===== src/rtl/bcd_pkg.sv =====
// Shared definitions for the multi-digit BCD counter: digit type, bounds and
// the nibble clamp applied on parallel load.
package bcd_pkg;

    localparam int BCD_W = 4;

    typedef logic [BCD_W-1:0] bcd_digit_t;

    localparam bcd_digit_t BCD_MAX = 4'd9;
    localparam bcd_digit_t BCD_MIN = 4'd0;

    // Non-decimal nibbles (A-F) saturate to 9.
    function automatic bcd_digit_t bcd_clamp(input logic [BCD_W-1:0] n);
        return (n > BCD_MAX) ? BCD_MAX : bcd_digit_t'(n);
    endfunction

endpackage


===== src/rtl/bcd_digit.sv =====
// One decade stage: synchronous reset, clamped parallel load, and a single
// up/down step when enabled by the top-level carry/borrow chain.
module bcd_digit
    import bcd_pkg::*;
(
    input  logic       clk,
    input  logic       reset,
    input  logic       load,
    input  bcd_digit_t load_d,
    input  logic       step,
    input  logic       up,
    output bcd_digit_t q,
    output logic       at_max,
    output logic       at_min
);

    always_ff @(posedge clk) begin
        if (reset) begin
            q <= BCD_MIN;
        end else if (load) begin
            q <= bcd_clamp(load_d);
        end else if (step) begin
            if (up) begin
                q <= (q == BCD_MAX) ? BCD_MIN : q + 4'd1;
            end else begin
                q <= (q == BCD_MIN) ? BCD_MAX : q - 4'd1;
            end
        end
    end

    assign at_max = (q == BCD_MAX);
    assign at_min = (q == BCD_MIN);

endmodule


===== src/rtl/bcd_counter_n.sv =====
// DIGITS-digit BCD up/down counter with load and combinational terminal count.
// Define BCD_COUNTER_SAT_EN to saturate at the bounds instead of wrapping.
module bcd_counter_n
    import bcd_pkg::*;
#(
    parameter int DIGITS = 4
) (
    input  logic                  clk,
    input  logic                  reset,
    input  logic                  en,
    input  logic                  up,
    input  logic                  load,
    input  logic [4*DIGITS-1:0]   load_val,
    output logic [4*DIGITS-1:0]   count,
    output logic                  tc
);

    logic [DIGITS-1:0] at_max;
    logic [DIGITS-1:0] at_min;
    logic [DIGITS-1:0] step;
    logic              all_max;
    logic              all_min;
    logic              at_bound;
    logic              sat_hold;
    logic              adv;

    assign all_max  = &at_max;
    assign all_min  = &at_min;
    assign at_bound = up ? all_max : all_min;

`ifdef BCD_COUNTER_SAT_EN
    assign sat_hold = at_bound;
`else
    assign sat_hold = 1'b0;
`endif

    assign adv = en & ~sat_hold;

    // Each digit's step is a prefix AND of lower stages, so the whole
    // carry/borrow chain resolves in one cycle without a feedback loop.
    genvar gi;
    generate
        for (gi = 0; gi < DIGITS; gi++) begin : g_digit
            if (gi == 0) begin : g_lsd
                assign step[gi] = adv;
            end else begin : g_upper
                assign step[gi] = adv & (up ? (&at_max[gi-1:0]) : (&at_min[gi-1:0]));
            end

            bcd_digit u_digit (
                .clk    (clk),
                .reset  (reset),
                .load   (load),
                .load_d (load_val[4*gi +: 4]),
                .step   (step[gi]),
                .up     (up),
                .q      (count[4*gi +: 4]),
                .at_max (at_max[gi]),
                .at_min (at_min[gi])
            );
        end
    endgenerate

    assign tc = en & ~load & ~reset & at_bound;

endmodule

===== config.mk =====
export PLATFORM = ihp-sg13g2
export DESIGN_NAME = bcd_counter_n
export DESIGN_NICKNAME = d
export VERILOG_FILES = /design/src/rtl/bcd_pkg.sv /design/src/rtl/bcd_digit.sv /design/src/rtl/bcd_counter_n.sv
export SDC_FILE = /design/constraint.sdc
export NUM_CORES = 1
export LEC_CHECK = 0
export ABC_AREA = 1
export BUFFER_PORTS_ARGS = -buffer_cell sg13g2_buf_2
export CAP_MARGIN = 20
export CORE_MARGIN = 22
export CORE_UTILIZATION = 25
export CTS_CLUSTER_DIAMETER = 40
export DETAILED_ROUTE_END_ITERATION = 10
export SLEW_MARGIN = 20
export SYNTH_ARGS = -nofsm -noshare
export SYNTH_HDL_FRONTEND = slang
export SYNTH_HIERARCHICAL = 1
export SYNTH_SLANG_ARGS = --single-unit

===== constraint.sdc =====
create_clock -name clk -period 1.33 [get_ports clk]
set_input_delay 0.133 -clock clk [delete_from_list [all_inputs] [get_ports clk]]
set_output_delay 0.133 -clock clk [all_outputs]
set_load 0.05 [all_outputs]

===== ihp-sg13g2_excerpts/config.mk =====
# From ihp-sg13g2/config.mk (excerpt)
# A value set with ?= is a default, which the design's own settings replace.
export DONT_USE_CELLS += \
sg13g2_lgcp_1 \
sg13g2_sighold \
sg13g2_slgcp_1 \
sg13g2_dfrbp_2
export IO_PLACER_V ?= Metal2
export IO_PLACER_H ?= Metal3
export MIN_ROUTING_LAYER    ?= Metal2
export MAX_ROUTING_LAYER    ?= Metal5

===== ihp-sg13g2_excerpts/tech.lef =====
# From ihp-sg13g2/lef/sg13g2_tech.lef (excerpt)
LAYER Metal1
  TYPE ROUTING ;
  DIRECTION HORIZONTAL ;
  PITCH 0.42 ;
  WIDTH 0.16 ;
END Metal1
LAYER Metal2
  TYPE ROUTING ;
  DIRECTION VERTICAL ;
  PITCH 0.48 ;
  WIDTH 0.20 ;
END Metal2
LAYER Metal3
  TYPE ROUTING ;
  DIRECTION HORIZONTAL ;
  PITCH 0.42 ;
  WIDTH 0.20 ;
END Metal3
LAYER Metal4
  TYPE ROUTING ;
  DIRECTION VERTICAL ;
  PITCH 0.48 ;
  WIDTH 0.20 ;
END Metal4
LAYER Metal5
  TYPE ROUTING ;
  DIRECTION HORIZONTAL ;
  PITCH 0.42 ;
  WIDTH 0.20 ;
END Metal5
# From ihp-sg13g2/lef/sg13g2_stdcell.lef (excerpt)
SITE CoreSite
  CLASS CORE ;
  SIZE 0.48 BY 3.78 ;
END CoreSite

===== ihp-sg13g2_excerpts/setRC.tcl =====
# From ihp-sg13g2/setRC.tcl (excerpt)
# kohm/um and pF/um, for estimates until the routed wires are extracted.
set_layer_rc -layer Metal2 -resistance 2.53519E-03 -capacitance 1.69121E-04
set_layer_rc -layer Metal3 -resistance 1.54329E-03 -capacitance 1.82832E-04
set_layer_rc -layer Metal4 -resistance 6.31424E-04 -capacitance 1.66454E-04
set_layer_rc -layer Metal5 -resistance 6.84051E-04 -capacitance 8.57431E-05
set_wire_rc -signal -resistance 2.07259E-03 -capacitance 1.73072E-04
set_wire_rc -clock -resistance 2.48603E-03 -capacitance 1.44812E-04

===== ihp-sg13g2_excerpts/cells.lib =====
/* An excerpt, not the whole library; the values are those that the flow read. Cells: for some kinds
   of gate, the type with the most instances after synthesis of run 1. It also covers part of the
   worst setup path after layout of run 1. Some of that path's arcs have their delay table, with
   only the index points near the path's slews and loads. Everything else is left out. */
/* ihp-sg13g2/lib/sg13g2_stdcell_typ_1p20V_25C.lib */
library (sg13g2_stdcell_typ_1p20V_25C) {
  delay_model : table_lookup;
  capacitive_load_unit (1,pf);
  leakage_power_unit : "1pW";
  time_unit : "1ns";
  voltage_unit : "1V";
  input_threshold_pct_fall : 50;
  input_threshold_pct_rise : 50;
  nom_temperature : 25;
  nom_voltage : 1.2;
  output_threshold_pct_fall : 50;
  output_threshold_pct_rise : 50;
  slew_lower_threshold_pct_fall : 20;
  slew_lower_threshold_pct_rise : 20;
  slew_upper_threshold_pct_fall : 80;
  slew_upper_threshold_pct_rise : 80;
  operating_conditions (sg13g2_stdcell_typ_1p20V_25C) {
    process : 1;
    temperature : 25;
    voltage : 1.2;
  }
  lu_table_template (TIMING_DELAY_7x7ds1) {
    variable_1 : input_net_transition;
    variable_2 : total_output_net_capacitance;
  }
  cell (sg13g2_a21oi_1) {
    area : 9.072;
    cell_leakage_power : 114.477;
    pin (Y) {
      direction : "output";
      function : "!((A1*A2)+B1)";
    }
    pin (A1) {
      direction : "input";
      capacitance : 0.00301392;
      rise_capacitance : 0.00298592;
      fall_capacitance : 0.00304192;
    }
    pin (A2) {
      direction : "input";
      capacitance : 0.00304949;
      rise_capacitance : 0.00309582;
      fall_capacitance : 0.00300316;
    }
    pin (B1) {
      direction : "input";
      capacitance : 0.00287829;
      rise_capacitance : 0.0029488;
      fall_capacitance : 0.00280779;
    }
  }
  cell (sg13g2_a21oi_2) {
    area : 14.5152;
    pin (Y) {
      direction : "output";
      function : "!((A1*A2)+B1)";
      timing () {
        related_pin : "A1";
        timing_sense : negative_unate;
        timing_type : combinational;
        cell_rise (TIMING_DELAY_7x7ds1) {
          index_1 ("0.0966, 0.174");
          index_2 ("0.001, 0.0468");
          values ( \
            "0.0672979, 0.210893", \
            "0.0802396, 0.238021" \
          );
        }
      }
    }
    pin (A1) {
      direction : "input";
      capacitance : 0.00581304;
      rise_capacitance : 0.00575811;
      fall_capacitance : 0.00586796;
    }
    pin (A2) {
      direction : "input";
      capacitance : 0.00608028;
      rise_capacitance : 0.00617136;
      fall_capacitance : 0.0059892;
    }
    pin (B1) {
      direction : "input";
      capacitance : 0.00564011;
      rise_capacitance : 0.00578165;
      fall_capacitance : 0.00549856;
    }
  }
  cell (sg13g2_buf_8) {
    area : 23.5872;
    pin (X) {
      direction : "output";
      function : "A";
      timing () {
        related_pin : "A";
        timing_sense : positive_unate;
        timing_type : combinational;
        cell_rise (TIMING_DELAY_7x7ds1) {
          index_1 ("0.0186, 0.0966");
          index_2 ("0.001, 0.1872, 0.312");
          values ( \
            "0.0558704, 0.128711, 0.172578", \
            "0.0936785, 0.167695, 0.211413" \
          );
        }
      }
    }
    pin (A) {
      direction : "input";
      capacitance : 0.00856578;
      rise_capacitance : 0.00870885;
      fall_capacitance : 0.00842272;
    }
  }
  cell (sg13g2_dfrbpq_2) {
    area : 50.8032;
    pin (Q) {
      direction : "output";
      function : "IQ";
      timing () {
        related_pin : "CLK";
        timing_sense : non_unate;
        timing_type : rising_edge;
        cell_fall (TIMING_DELAY_7x7ds1) {
          index_1 ("0.0186, 0.0966");
          index_2 ("0.001, 0.0468");
          values ( \
            "0.166796, 0.229169", \
            "0.204373, 0.266674" \
          );
        }
      }
    }
    pin (CLK) {
      direction : "input";
      capacitance : 0.00277906;
      rise_capacitance : 0.00297907;
      fall_capacitance : 0.00254571;
    }
    pin (D) {
      direction : "input";
      capacitance : 0.00142328;
      rise_capacitance : 0.00141333;
      fall_capacitance : 0.00143324;
    }
    pin (RESET_B) {
      direction : "input";
      capacitance : 0.00513072;
      rise_capacitance : 0.00514108;
      fall_capacitance : 0.00512209;
    }
    ff (IQ,IQN) {
      clear : "RESET_B'";
      clocked_on : "CLK";
      next_state : "D";
    }
  }
  cell (sg13g2_inv_1) {
    area : 5.4432;
    cell_leakage_power : 63.0032;
    pin (Y) {
      direction : "output";
      function : "!(A)";
      timing () {
        related_pin : "A";
        timing_sense : negative_unate;
        timing_type : combinational;
        cell_rise (TIMING_DELAY_7x7ds1) {
          index_1 ("0.0186, 0.0966, 0.174");
          index_2 ("0.001, 0.0234, 0.039");
          values ( \
            "0.0205647, 0.0848969, 0.128137", \
            "0.0398334, 0.127379, 0.172342", \
            "0.0494593, 0.16103, 0.211237" \
          );
        }
      }
    }
    pin (A) {
      direction : "input";
      capacitance : 0.00286745;
      rise_capacitance : 0.0029192;
      fall_capacitance : 0.00281571;
    }
  }
  cell (sg13g2_nand3_1) {
    area : 9.072;
    pin (Y) {
      direction : "output";
      function : "!(A*B*C)";
      timing () {
        related_pin : "A";
        timing_sense : negative_unate;
        timing_type : combinational;
        cell_fall (TIMING_DELAY_7x7ds1) {
          index_1 ("0.0186, 0.0966, 0.174");
          index_2 ("0.001, 0.0234");
          values ( \
            "0.0439296, 0.180243", \
            "0.0694206, 0.217081", \
            "0.0856332, 0.252329" \
          );
        }
      }
    }
    pin (A) {
      direction : "input";
      capacitance : 0.00287977;
      rise_capacitance : 0.00291574;
      fall_capacitance : 0.0028438;
    }
    pin (B) {
      direction : "input";
      capacitance : 0.00300949;
      rise_capacitance : 0.00311491;
      fall_capacitance : 0.00290407;
    }
    pin (C) {
      direction : "input";
      capacitance : 0.00297917;
      rise_capacitance : 0.00310025;
      fall_capacitance : 0.00285809;
    }
  }
  cell (sg13g2_nand4_1) {
    area : 10.8864;
    pin (Y) {
      direction : "output";
      function : "!(A*B*C*D)";
      timing () {
        related_pin : "A";
        timing_sense : negative_unate;
        timing_type : combinational;
        cell_fall (TIMING_DELAY_7x7ds1) {
          index_1 ("0.0186, 0.0966");
          index_2 ("0.001, 0.0234");
          values ( \
            "0.0571422, 0.23621", \
            "0.0832838, 0.269501" \
          );
        }
      }
    }
    pin (A) {
      direction : "input";
      capacitance : 0.00287103;
      rise_capacitance : 0.00290247;
      fall_capacitance : 0.00283958;
    }
    pin (B) {
      direction : "input";
      capacitance : 0.00301034;
      rise_capacitance : 0.00310698;
      fall_capacitance : 0.00291369;
    }
    pin (C) {
      direction : "input";
      capacitance : 0.00302907;
      rise_capacitance : 0.00313842;
      fall_capacitance : 0.00291972;
    }
    pin (D) {
      direction : "input";
      capacitance : 0.00299934;
      rise_capacitance : 0.00312127;
      fall_capacitance : 0.00287742;
    }
  }
  cell (sg13g2_nor2_1) {
    area : 7.2576;
    cell_leakage_power : 82.9235;
    pin (Y) {
      direction : "output";
      function : "!(A+B)";
    }
    pin (A) {
      direction : "input";
      capacitance : 0.00304068;
      rise_capacitance : 0.00301218;
      fall_capacitance : 0.00306918;
    }
    pin (B) {
      direction : "input";
      capacitance : 0.00291906;
      rise_capacitance : 0.00299277;
      fall_capacitance : 0.00284534;
    }
  }
  cell (sg13g2_nor2_2) {
    area : 10.8864;
    pin (Y) {
      direction : "output";
      function : "!(A+B)";
      timing () {
        related_pin : "B";
        timing_sense : negative_unate;
        timing_type : combinational;
        cell_rise (TIMING_DELAY_7x7ds1) {
          index_1 ("0.0186, 0.0966");
          index_2 ("0.001, 0.0234");
          values ( \
            "0.0310609, 0.0993172", \
            "0.0515849, 0.133242" \
          );
        }
      }
    }
    pin (A) {
      direction : "input";
      capacitance : 0.00580332;
      rise_capacitance : 0.0057576;
      fall_capacitance : 0.00584904;
    }
    pin (B) {
      direction : "input";
      capacitance : 0.00560432;
      rise_capacitance : 0.00575112;
      fall_capacitance : 0.00545751;
    }
  }
}

**The excerpt's cells in the synthesized netlist of run 1**

Instances and area:

| library cell | count | area (um2) |
|---|---|---|
| nor2_1 | 30 | 217.7 |
| nor2_2 | 29 | 315.7 |
| a21oi_1 | 28 | 254.0 |
| inv_1 | 26 | 141.5 |
| nand3_1 | 10 | 90.7 |
| a21oi_2 | 8 | 116.1 |
| nand4_1 | 1 | 10.9 |
| other types (11) | 113 | 1714.5 |
| total | 245 | 2861.2 |

**Slew, load and delay along the final worst setup path of run 1**

Loads are pin plus wire capacitance. Wire resistance can move a delay away from a plain table lookup.

- Kind: flip-flop to output port
- Launch clock arrival: 0.1860 ns

Arc by arc:

| library cell | arc | edges | wire delay to the input (ns) | slew at the input (ns) | fanout | load capacitance (pF) | arc delay (ns) | output arrival (ns) |
|---|---|---|---|---|---|---|---|---|
| dfrbpq_2 | CLK -> Q | rise -> fall | 0.0000 | 0.0364 | 7 | 0.0314 | 0.2167 | 0.4027 |
| nor2_2 | B -> Y | fall -> rise | 0.0002 | 0.0605 | 5 | 0.0184 | 0.1008 | 0.5036 |
| nand3_1 | A -> Y | rise -> fall | 0.0002 | 0.0959 | 1 | 0.0039 | 0.0884 | 0.5922 |
| inv_1 | A -> Y | fall -> rise | 0.0000 | 0.0681 | 2 | 0.0117 | 0.0706 | 0.6628 |
| inv_2 | A -> Y | rise -> fall | 0.0001 | 0.0622 | 1 | 0.0065 | 0.0352 | 0.6980 |
| nor2_2 | B -> Y | fall -> rise | 0.0001 | 0.0230 | 4 | 0.0143 | 0.0730 | 0.7711 |
| nand4_1 | A -> Y | rise -> fall | 0.0001 | 0.0769 | 1 | 0.0080 | 0.1345 | 0.9058 |
| a21oi_2 | A1 -> Y | fall -> rise | 0.0001 | 0.1256 | 1 | 0.0130 | 0.1109 | 1.0168 |
| buf_8 | A -> X | rise -> rise | 0.0002 | 0.0816 | 1 | 0.0532 | 0.1067 | 1.1237 |

- Arrival: 1.1246 ns
- Required time: 1.1970 ns
- Setup slack: 0.0724 ns

==> results.json, run 1 <==
{
  "die_width_um": 151,
  "period_share_pct": 94.6,
  "worst_hold_startpoint": "reset",
  "hold_viol": 0,
  "period_minus_slack_ns": 1.26,
  "largest-register": "g_digit.u_digit/q",
  "dr.first_iter.drc_count": 68,
  "layout_cell_share_with_drive_strength_beyond_1_pct": 42.7,
  "largest_register_ffs": 16,
  "total_power_w": 0.00140,
  "maxCapViolCount": 0,
  "timing.hold.worst_endpoint": "g_digit[2].u_digit/q[0]",
  "place.detailed.hpwl_um": 5020,
  "r2r_end": "g_digit[3].u_digit/q[3]",
  "power.switching_fraction_pct": 29.9,
  "grt_start_max_net_pins": 9,
  "metal3_wirelength_um": 2830,
  "netlist_instances": 245,
  "die_area_um2": 22800,
  "skew_ns": 0.00386,
  "grt_util_all_layers_pct": 3.71,
  "routed_wl_um": 6100,
  "leading_cell_types_in_the_layout_fill_and_taps_excluded": "sg13g2_buf_2, sg13g2_nor2_1, sg13g2_nor2_2",
  "area.growth.synth_to_final_pct": 20.5,
  "post_synth_num_cell_types": 18,
  "tritoncts": "built",
  "pre_cts_setup_slack_ns": 0.133,
  "mostFrequentLayoutCell": "sg13g2_buf_2",
  "power_switching_w": 0.000419,
  "tap-cell-count": 0,
  "die-height_um": 151,
  "leakagePower_nw": 501,
  "place.port_buffers": 37,
  "timing.final.max_slew_violations": 0,
  "deepest_level_of_the_cts_h_tree": 2,
  "std_cell_rows": 28,
  "route.detailed.drc": 0,
  "clk_pin_slew_worst_paths_ns": 0.04,
  "worst_ep_arrival_time_ns": 1.12,
  "final_antenna_net_count": 0,
  "numCtsBuffers": 5,
  "dr_wl_metal4_um": 60,
  "combPwrFrac_pct": 28.7,
  "setup.worst_path.class": "reg2out",
  "clock_tree.root_cell": "sg13g2_buf_4",
  "tightestPinTransition_ns": 0.160,
  "power_report.internal_total_w": 0.000983,
  "first_global_vias": 1609,
  "power.share.sequential_pct": 52.9,
  "r2r.worst_path.cells": 11,
  "setup.reg_to_reg.worst_slack_ns": 0.15,
  "finalSetupViolations": 0,
  "number_of_iterations_in_the_first_detailed_routing_pass": 4,
  "hp_class": "in2reg",
  "wl_per_cell_um": 19.9,
  "total_number_of_clock_tree_sinks": 16,
  "routability_congestion": 0.504,
  "hold_depth": 2,
  "largest_registers": "g_digit.u_digit/q x16",
  "cts_hold_repair.buffers": 0,
  "route.detailed.vias_per_inst": 5.26,
  "avgSynthCellArea_um2": 11.7,
  "finalNetCount": 330,
  "initial_core_util_pct": 25.4,
  "totalNegativeSetupSlack_ns": 0,
  "status": "finished, final reports clean",
  "synthesis.yosys.warnings": 7,
  "number_of_antenna_violations_at_the_first_check_in_global_routing": 0,
  "power_per_cell_area_nw_per_um2": 407,
  "power_frac_clock_pct": 18.4,
  "grt_first_pass_wirelength_um": 9190,
  "io_pins": 38,
  "core_footprint_um2": 11300,
  "post-route-worst-setup-slack_ns": 0.0724,
  "vdd.ir_drop.worst_v": 0.00341,
  "metal2_length_um": 3220,
  "cts_buffer_depth": 2,
  "synth_seq_cells": 16,
  "fanout_violations": 0,
  "crit_required_ns": 1.20,
  "rsz0062_at_grt": "no",
  "dp.cells": 300,
  "critPathLaunchType": "flip-flop",
  "finalNonFillerCells": 307,
  "maxSlewHeadroom_pct": 93.6,
  "total_number_of_vias": 1615,
  "fmax_achieved_mhz": 795,
  "path_max_fanout": 7,
  "netlist_area_pre_place_um2": 2860,
  "final.fill_count": 790,
  "worstSetupEndpointType": "output pin",
  "synth-seq-area-share_pct": 27.4,
  "insertion_delay_ns": 0.19,
  "insertedDiodeCount": 0,
  "grt.overflow.total": 0,
  "r2r_start": "g_digit[0].u_digit/q[0]"
}
[kinds of logic (layout without fill, tap and decap cells)]
group / count (synthesis) / count (layout) / synth area share (%)
XOR/XNOR: 4 / 4 / 2.03
flip-flops: 16 / 16 / 27.4
buffers and inverters: 35 / 85 / 7.23
AO/OA/AOI/OAI: 60 / 60 / 20.8
AND/OR/NAND/NOR: 126 / 126 / 41.5
other: 4 / 16 / 1.01
[cell usage after synthesis, drive strengths merged]
cell type  count  area [um^2]
a21oi         36          370
a22oi          4         43.4
and2           4         43.5
dfrbpq        16          784
inv           35          207
nand2         43          388
nand2b         4         58.1
nand3         10         90.7
nand4          1         10.9
nor2          59          533
nor2b          5         63.5
o21ai         20          181
tiehi          4         29.0
xnor2          4         58.1
[routing by layer]
| metal | vias to the layer above | track usage, % | part of all wire [%] |
|---|---|---|---|
| Metal5 | - | 0 | 0 |
| Metal4 | 0 | 0 | 0.98 |
| Metal3 | 12 | 6.44 | 46 |
| Metal2 | 699 | 8.66 | 53 |
| Metal1 | 904 | - | - |
[power by group through the flow]
stage | registers (W) | logic (W) | clock network [W]
after global routing | 0.000749 | 0.000440 | 0.000283
after CTS | 0.000739 | 0.000400 | 0.000268
after detailed placement | 0.000746 | 0.000399 | 0
final | 0.000742 | 0.000403 | 0.000258
after global placement | 0.000745 | 0.000394 | 0
after floorplan | 0.000801 | 0.000227 | 0
[repair_timing]
| action | 4_1_cts | 5_1_grt |
|---|---|---|
| resized for setup | 0 | 8 |
| endpoints found under the setup margin | 0 | 1 |
| setup buffers | 0 | 2 |
[cell type report]
type,instances,area [um^2],share of cell area (%)
sequential,16,791,22.9
clock buffer,5,72.6,2.10
timing repair buffer,45,414,12.0
tie,16,116,3.37
inverter,35,209,6.05
multi-input combinational,190,1850,53.6
[worst max-delay path: stages (launching register included)]
cell	delay (ns)
sg13g2_dfrbpq_2	0.22
sg13g2_nor2_2	0.10
sg13g2_nand3_1	0.09
sg13g2_inv_1	0.07
sg13g2_inv_2	0.04
sg13g2_nor2_2	0.07
sg13g2_nand4_1	0.13
sg13g2_a21oi_2	0.11
sg13g2_buf_8	0.11
[stage by stage]
step / utilization [%] / area (um^2) / hold WS, ns
after floorplan: - / 2950 / 0.183
after global placement: 29.6 / 3330 / 0.277
after detailed placement: 29.6 / 3330 / 0.281
after CTS: 30.2 / 3410 / 0.0773
after global routing: 30.6 / 3450 / 0.0719
final: 30.6 / 3450 / 0.0837
[worst max-delay path by stage]
stage,endpoint,slack [ns],from,cells past startpoint
final,tc,0.07,g_digit[0].u_digit/q[0],8
after global routing,tc,0.009,g_digit[1].u_digit/q[3],7
after CTS,tc,0.001,g_digit[0].u_digit/q[0],8
after detailed placement,g_digit[3].u_digit/q[3],0.13,g_digit[0].u_digit/q[0],11
after global placement,g_digit[3].u_digit/q[3],0.15,g_digit[0].u_digit/q[0],11
after floorplan,tc,0.06,g_digit[0].u_digit/q[0],7
Note: power is estimated with default switching activity, not from simulation.
==> run 2, diff against run 1 <==
- BUFFER_PORTS_ARGS: -buffer_cell sg13g2_buf_2 -> -buffer_cell sg13g2_buf_4
==> run 2 against run 1 <==
- register-to-register slack worse by 0.03 ns
- setup slack worse by 0.013 ns
- design area is 6.5% higher
- cell count up 1.3%
- highest routed layer unchanged
- sequential cell count unchanged
- largest power group unchanged
- clock skew fell by 0.00075 ns
- utilization up 2.0 points
==> results.json, run 2 (synthesis results as in run 1) <==
{
  "clock_tree.root_cell": "sg13g2_buf_4",
  "die_area_um2": 22800,
  "io_pins": 38,
  "numCtsBuffers": 5,
  "period_share_pct": 95.6,
  "initial_core_util_pct": 25.4,
  "core_footprint_um2": 11300,
  "first_global_vias": 1654,
  "hold_viol": 0,
  "grt_util_all_layers_pct": 3.84,
  "std_cell_rows": 28,
  "mostFrequentLayoutCell": "sg13g2_buf_4",
  "cts_hold_repair.buffers": 0,
  "area.growth.synth_to_final_pct": 28.4,
  "timing.critical_path.cells": "nor2_2 -> nand3_1 -> inv_2 -> inv_2 -> nor2_2 -> nand4_1 -> a21oi_2 -> buf_8",
  "layout_cell_share_with_drive_strength_beyond_1_pct": 42.1,
  "setup.reg_to_reg.worst_slack_ns": 0.12,
  "insertedDiodeCount": 0,
  "leading_cell_types_in_the_layout_fill_and_taps_excluded": "sg13g2_buf_4, sg13g2_nor2_1, sg13g2_nor2_2",
  "routability_congestion": 0.505,
  "fin_hold_ws_ns": 0.103,
  "crit_required_ns": 1.20,
  "route.detailed.drc": 0,
  "power_per_cell_area_nw_per_um2": 393,
  "vdd.ir_drop.worst_v": 0.00350,
  "critPathBufInv": 3,
  "finalNetCount": 334,
  "clk_pin_slew_worst_paths_ns": 0.04,
  "critical_path.slowest_cell": "sg13g2_dfrbpq_2",
  "startpoint": "g_digit[0].u_digit/q[1]",
  "total_number_of_clock_tree_sinks": 16,
  "r2r_start": "g_digit[0].u_digit/q[1]",
  "largest_registers": "g_digit.u_digit/q x16",
  "final_antenna_net_count": 0,
  "critical_path_s_top_delay_family": "simple AND/OR/NAND/NOR gates",
  "totalNegativeSetupSlack_ns": 0,
  "dr.first_iter.drc_count": 121,
  "finalNonFillerCells": 311,
  "fanout_violations": 0,
  "r2r.worst_path.cells": 11,
  "leakagePower_nw": 490,
  "worst_hold_startpoint": "reset",
  "finalSetupViolations": 0,
  "route.detailed.vias_per_inst": 5.32,
  "hold_depth": 2,
  "die_width_um": 151,
  "timing.hold.worst_endpoint": "g_digit[3].u_digit/q[3]",
  "grt_first_pass_wirelength_um": 9600,
  "setup.worst_path.class": "reg2out",
  "grt_start_max_net_pins": 9,
  "place.detailed.hpwl_um": 5020,
  "worstSetupEndpointType": "output pin",
  "maxSlewHeadroom_pct": 91.1,
  "routed_wl_um": 6310,
  "number_of_iterations_in_the_first_detailed_routing_pass": 4,
  "wl_per_cell_um": 20.3,
  "critPathMaxStageDelay_ns": 0.21,
  "insertion_delay_ns": 0.19,
  "worst_ep_arrival_time_ns": 1.14,
  "skew_ns": 0.00311,
  "largest_register_ffs": 16,
  "fmax_achieved_mhz": 787,
  "tritoncts": "built",
  "period_minus_slack_ns": 1.27,
  "deepest_level_of_the_cts_h_tree": 2,
  "grt.overflow.total": 0,
  "timing.critical_path.depth": 8,
  "dp.cells": 298,
  "path_max_fanout": 5,
  "tightestPinTransition_ns": 0.223,
  "critPathLaunchType": "flip-flop",
  "place.port_buffers": 37,
  "r2r_end": "g_digit[3].u_digit/q[1]",
  "number_of_antenna_violations_at_the_first_check_in_global_routing": 0,
  "timing.final.max_slew_violations": 0,
  "maxCapViolCount": 0,
  "total_number_of_vias": 1655,
  "largest-register": "g_digit.u_digit/q",
  "die-height_um": 151,
  "tap-cell-count": 0,
  "cts_buffer_depth": 2,
  "hp_class": "in2reg",
  "status": "finished, final reports clean"
}
[run 2: stage by stage]
stage | cell area [um^2] | utilization, % | setup WS, ns | power [W]
after global placement | 3520 | 31.2 | 0.148 | 0.00117
final | 3670 | 32.6 | 0.0591 | 0.00144
after CTS | 3590 | 31.8 | 0.0118 | 0.00144
after floorplan | 2950 | - | 0.0631 | 0.00103
after global routing | 3670 | 32.6 | -0.0107 | 0.00152
after detailed placement | 3520 | 31.2 | 0.120 | 0.00117
[run 2: what timing repair did]
| action | in CTS | in global routing |
|---|---|---|
| endpoints found under the hold margin | 0 | 0 |
| resized for setup | 0 | 9 |
| setup buffers | 0 | 8 |
| setup endpoints to repair | 0 | 7 |
[run 2: worst max path at each step]
stage | endpoint | slack (ns)
after floorplan | tc | 0.06
after global placement | g_digit[3].u_digit/q[3] | 0.15
after detailed placement | g_digit[3].u_digit/q[3] | 0.12
after CTS | tc | 0.01
after global routing | tc | -0.01
final | tc | 0.06
[run 2: worst register-to-register path, delay by kind of cell, from the launching register on]
kind                   cells  stage delay [ns]
buffers and inverters      3             0.15
AO/OA/AOI/OAI              3             0.25
AND/OR/NAND/NOR            5             0.46
flip-flops                 1             0.21
[run 2: power breakdown]
part / total (W) / switching, W / internal, W
clock network: 0.000258 / 0.000120 / 0.000138
logic: 0.000440 / 0.000264 / 0.000177
registers: 0.000745 / 0.0000424 / 0.000702
[run 2: per-layer routing]
layer / wire, um / GRT usage, % / vias up
Metal5: 0 / 0 / -
Metal4: 108 / 0 / 0
Metal3: 2800 / 6.62 / 20
Metal2: 3390 / 9.03 / 722
Metal1: - / - / 913
[run 2: cell type report]
class,count,area [um^2]
tie cells,16,116
clock buffers,5,72.6
inverters,35,210
repair buffers,49,635
multi-input cells,190,1850
fillers,787,7600
flip-flops and latches,16,793
==> run 3, diff against run 2 <==
- CORE_UTILIZATION: 25 -> 58
- CTS_BUF_LIST: unset -> sg13g2_buf_8
- PLACE_DENSITY: unset -> 0.84
==> run 3 against run 2 <==
- clock power increased by 59%
- cell count decreased by 1.6%
- combinational power decreased by 2%
- critical endpoint unchanged
- largest power group unchanged
==> results.json, run 3 (synthesis results as in run 1) <==
{
  "std_cell_rows": 18,
  "route.detailed.vias_per_inst": 5.43,
  "worstSetupEndpointType": "output pin",
  "maxSlewHeadroom_pct": 92.1,
  "critPathLaunchType": "flip-flop",
  "finalSetupViolations": 0,
  "initial_core_util_pct": 60.0,
  "insertion_delay_ns": 0.14,
  "routed_wl_um": 5570,
  "totalNegativeSetupSlack_ns": 0,
  "tritoncts": "built",
  "finalNetCount": 329,
  "clk_pin_slew_worst_paths_ns": 0.02,
  "wl_per_cell_um": 18.2,
  "deepest_level_of_the_cts_h_tree": 2,
  "path_max_fanout": 5,
  "rsz0062_at_grt": "no",
  "die_width_um": 114,
  "fin_hold_ws_ns": 0.155,
  "critPathBufInv": 2,
  "startpoint": "g_digit[1].u_digit/q[3]",
  "hold_depth": 2,
  "routability_congestion": 0.503,
  "route.detailed.drc": 0,
  "grt_first_pass_wirelength_um": 9140,
  "mostFrequentLayoutCell": "sg13g2_buf_4",
  "cts_buffer_depth": 2,
  "area.growth.synth_to_final_pct": 28.3,
  "dr.first_iter.drc_count": 91,
  "core_footprint_um2": 4770,
  "critical_path_s_top_delay_family": "simple AND/OR/NAND/NOR gates",
  "final.fill_count": 238,
  "timing.hold.worst_endpoint": "g_digit[2].u_digit/q[3]",
  "timing.critical_path.cells": "inv_2 -> nor2_2 -> and2_2 -> nor2b_2 -> nand3_1 -> a21oi_2 -> buf_8",
  "insertedDiodeCount": 0,
  "layout_cell_share_with_drive_strength_beyond_1_pct": 40.5,
  "worst_ep_arrival_time_ns": 1.08,
  "skew_ns": 0.00278,
  "pre_cts_setup_slack_ns": 0.114,
  "total_number_of_clock_tree_sinks": 16,
  "number_of_antenna_violations_at_the_first_check_in_global_routing": 0,
  "place.detailed.hpwl_um": 4430,
  "first_global_vias": 1623,
  "hold_viol": 0,
  "number_of_iterations_in_the_first_detailed_routing_pass": 4,
  "final_antenna_net_count": 0,
  "setup.worst_path.class": "reg2out",
  "critPathMaxStageDelay_ns": 0.24,
  "setup.reg_to_reg.worst_slack_ns": 0.14,
  "timing.final.max_slew_violations": 0,
  "grt_start_max_net_pins": 9,
  "tap-cell-count": 0,
  "crit_required_ns": 1.20,
  "tightestPinTransition_ns": 0.199,
  "period_share_pct": 91.3,
  "status": "finished, final reports clean",
  "fmax_achieved_mhz": 823,
  "vdd.ir_drop.worst_v": 0.00780,
  "leakagePower_nw": 91.5,
  "grt.overflow.total": 0,
  "largest-register": "g_digit.u_digit/q",
  "r2r.worst_path.cells": 11,
  "largest_register_ffs": 16,
  "worst_hold_startpoint": "reset",
  "maxCapViolCount": 0,
  "r2r_end": "g_digit[3].u_digit/q[3]",
  "hp_class": "in2reg",
  "leading_cell_types_in_the_layout_fill_and_taps_excluded": "sg13g2_buf_4, sg13g2_nor2_1, sg13g2_nor2_2",
  "io_pins": 38,
  "clock_tree.root_cell": "sg13g2_buf_8",
  "r2r_start": "g_digit[0].u_digit/q[2]",
  "largest_registers": "g_digit.u_digit/q x16",
  "power_per_cell_area_nw_per_um2": 431,
  "fanout_violations": 0,
  "grt_util_all_layers_pct": 6.39,
  "place.port_buffers": 37,
  "total_power_w": 0.00158,
  "die_area_um2": 13000,
  "critical_path.slowest_cell": "sg13g2_dfrbpq_1",
  "die-height_um": 114,
  "period_minus_slack_ns": 1.21,
  "total_number_of_vias": 1661,
  "post-route-worst-setup-slack_ns": 0.116,
  "numCtsBuffers": 5
}
run 3: cell types whose count changed in the layout (fill, tap and decap cells not counted):
cell / previous run / this run
sg13g2_buf_4: 41 / 36
sg13g2_buf_8: 1 / 6
sg13g2_buf_1: 11 / 7
sg13g2_dfrbpq_1: 11 / 15
sg13g2_dfrbpq_2: 5 / 1
sg13g2_inv_1: 24 / 26
sg13g2_inv_2: 11 / 9
sg13g2_buf_2: 1 / 0
run 3: timing repair:
| action | 4_1_cts | 5_1_grt |
|---|---|---|
| endpoints found under the setup margin | 0 | 11 |
| resized for setup | 0 | 3 |
| setup buffers | 0 | 2 |
| hold buffers | 0 | 0 |
run 3: layout make-up:
type / instances / area, um^2 / area share, %
Multi-Input combinational cell: 190 / 1850 / 50.3
Timing Repair Buffer: 44 / 597 / 16.3
Tie cell: 16 / 116 / 3.16
Clock buffer: 5 / 118 / 3.21
Sequential cell: 16 / 786 / 21.4
Inverter: 35 / 207 / 5.64
run 3: layer usage:
metal / up-vias / global-route usage (%) / part of all wire [%] / wire, um
Metal5: - / 0 / 0 / 0
Metal4: 0 / 0.0382 / 3.2 / 176
Metal3: 34 / 9.82 / 44 / 2430
Metal2: 724 / 16.6 / 53 / 2960
Metal1: 903 / - / - / -
run 3: through the flow:
step / cells / utilization [%] / cell area, um^2
detailed placement: 299 / 73.9 / 3520
global placement: 299 / 73.9 / 3520
CTS: 304 / 76.3 / 3640
floorplan: 257 / - / 2950
finish: 306 / 77.0 / 3670
global route: 306 / 77.0 / 3670
run 3: power by group:
group / internal, W / total (W) / switching, W
combinational: 0.000172 / 0.000430 / 0.000259
clock: 0.000276 / 0.000409 / 0.000133
sequential: 0.000701 / 0.000742 / 0.0000411
run 3: worst max-delay path by stage:
stage                     slack [ns]                 endpoint  depth (start not counted)
after detailed placement        0.11  g_digit[3].u_digit/q[3]                         11
after global routing           0.005  g_digit[2].u_digit/q[0]                         11
final                           0.12                       tc                          7
after floorplan                 0.06                       tc                          7
after CTS                       0.04                       tc                          8
after global placement          0.16  g_digit[3].u_digit/q[3]                         11
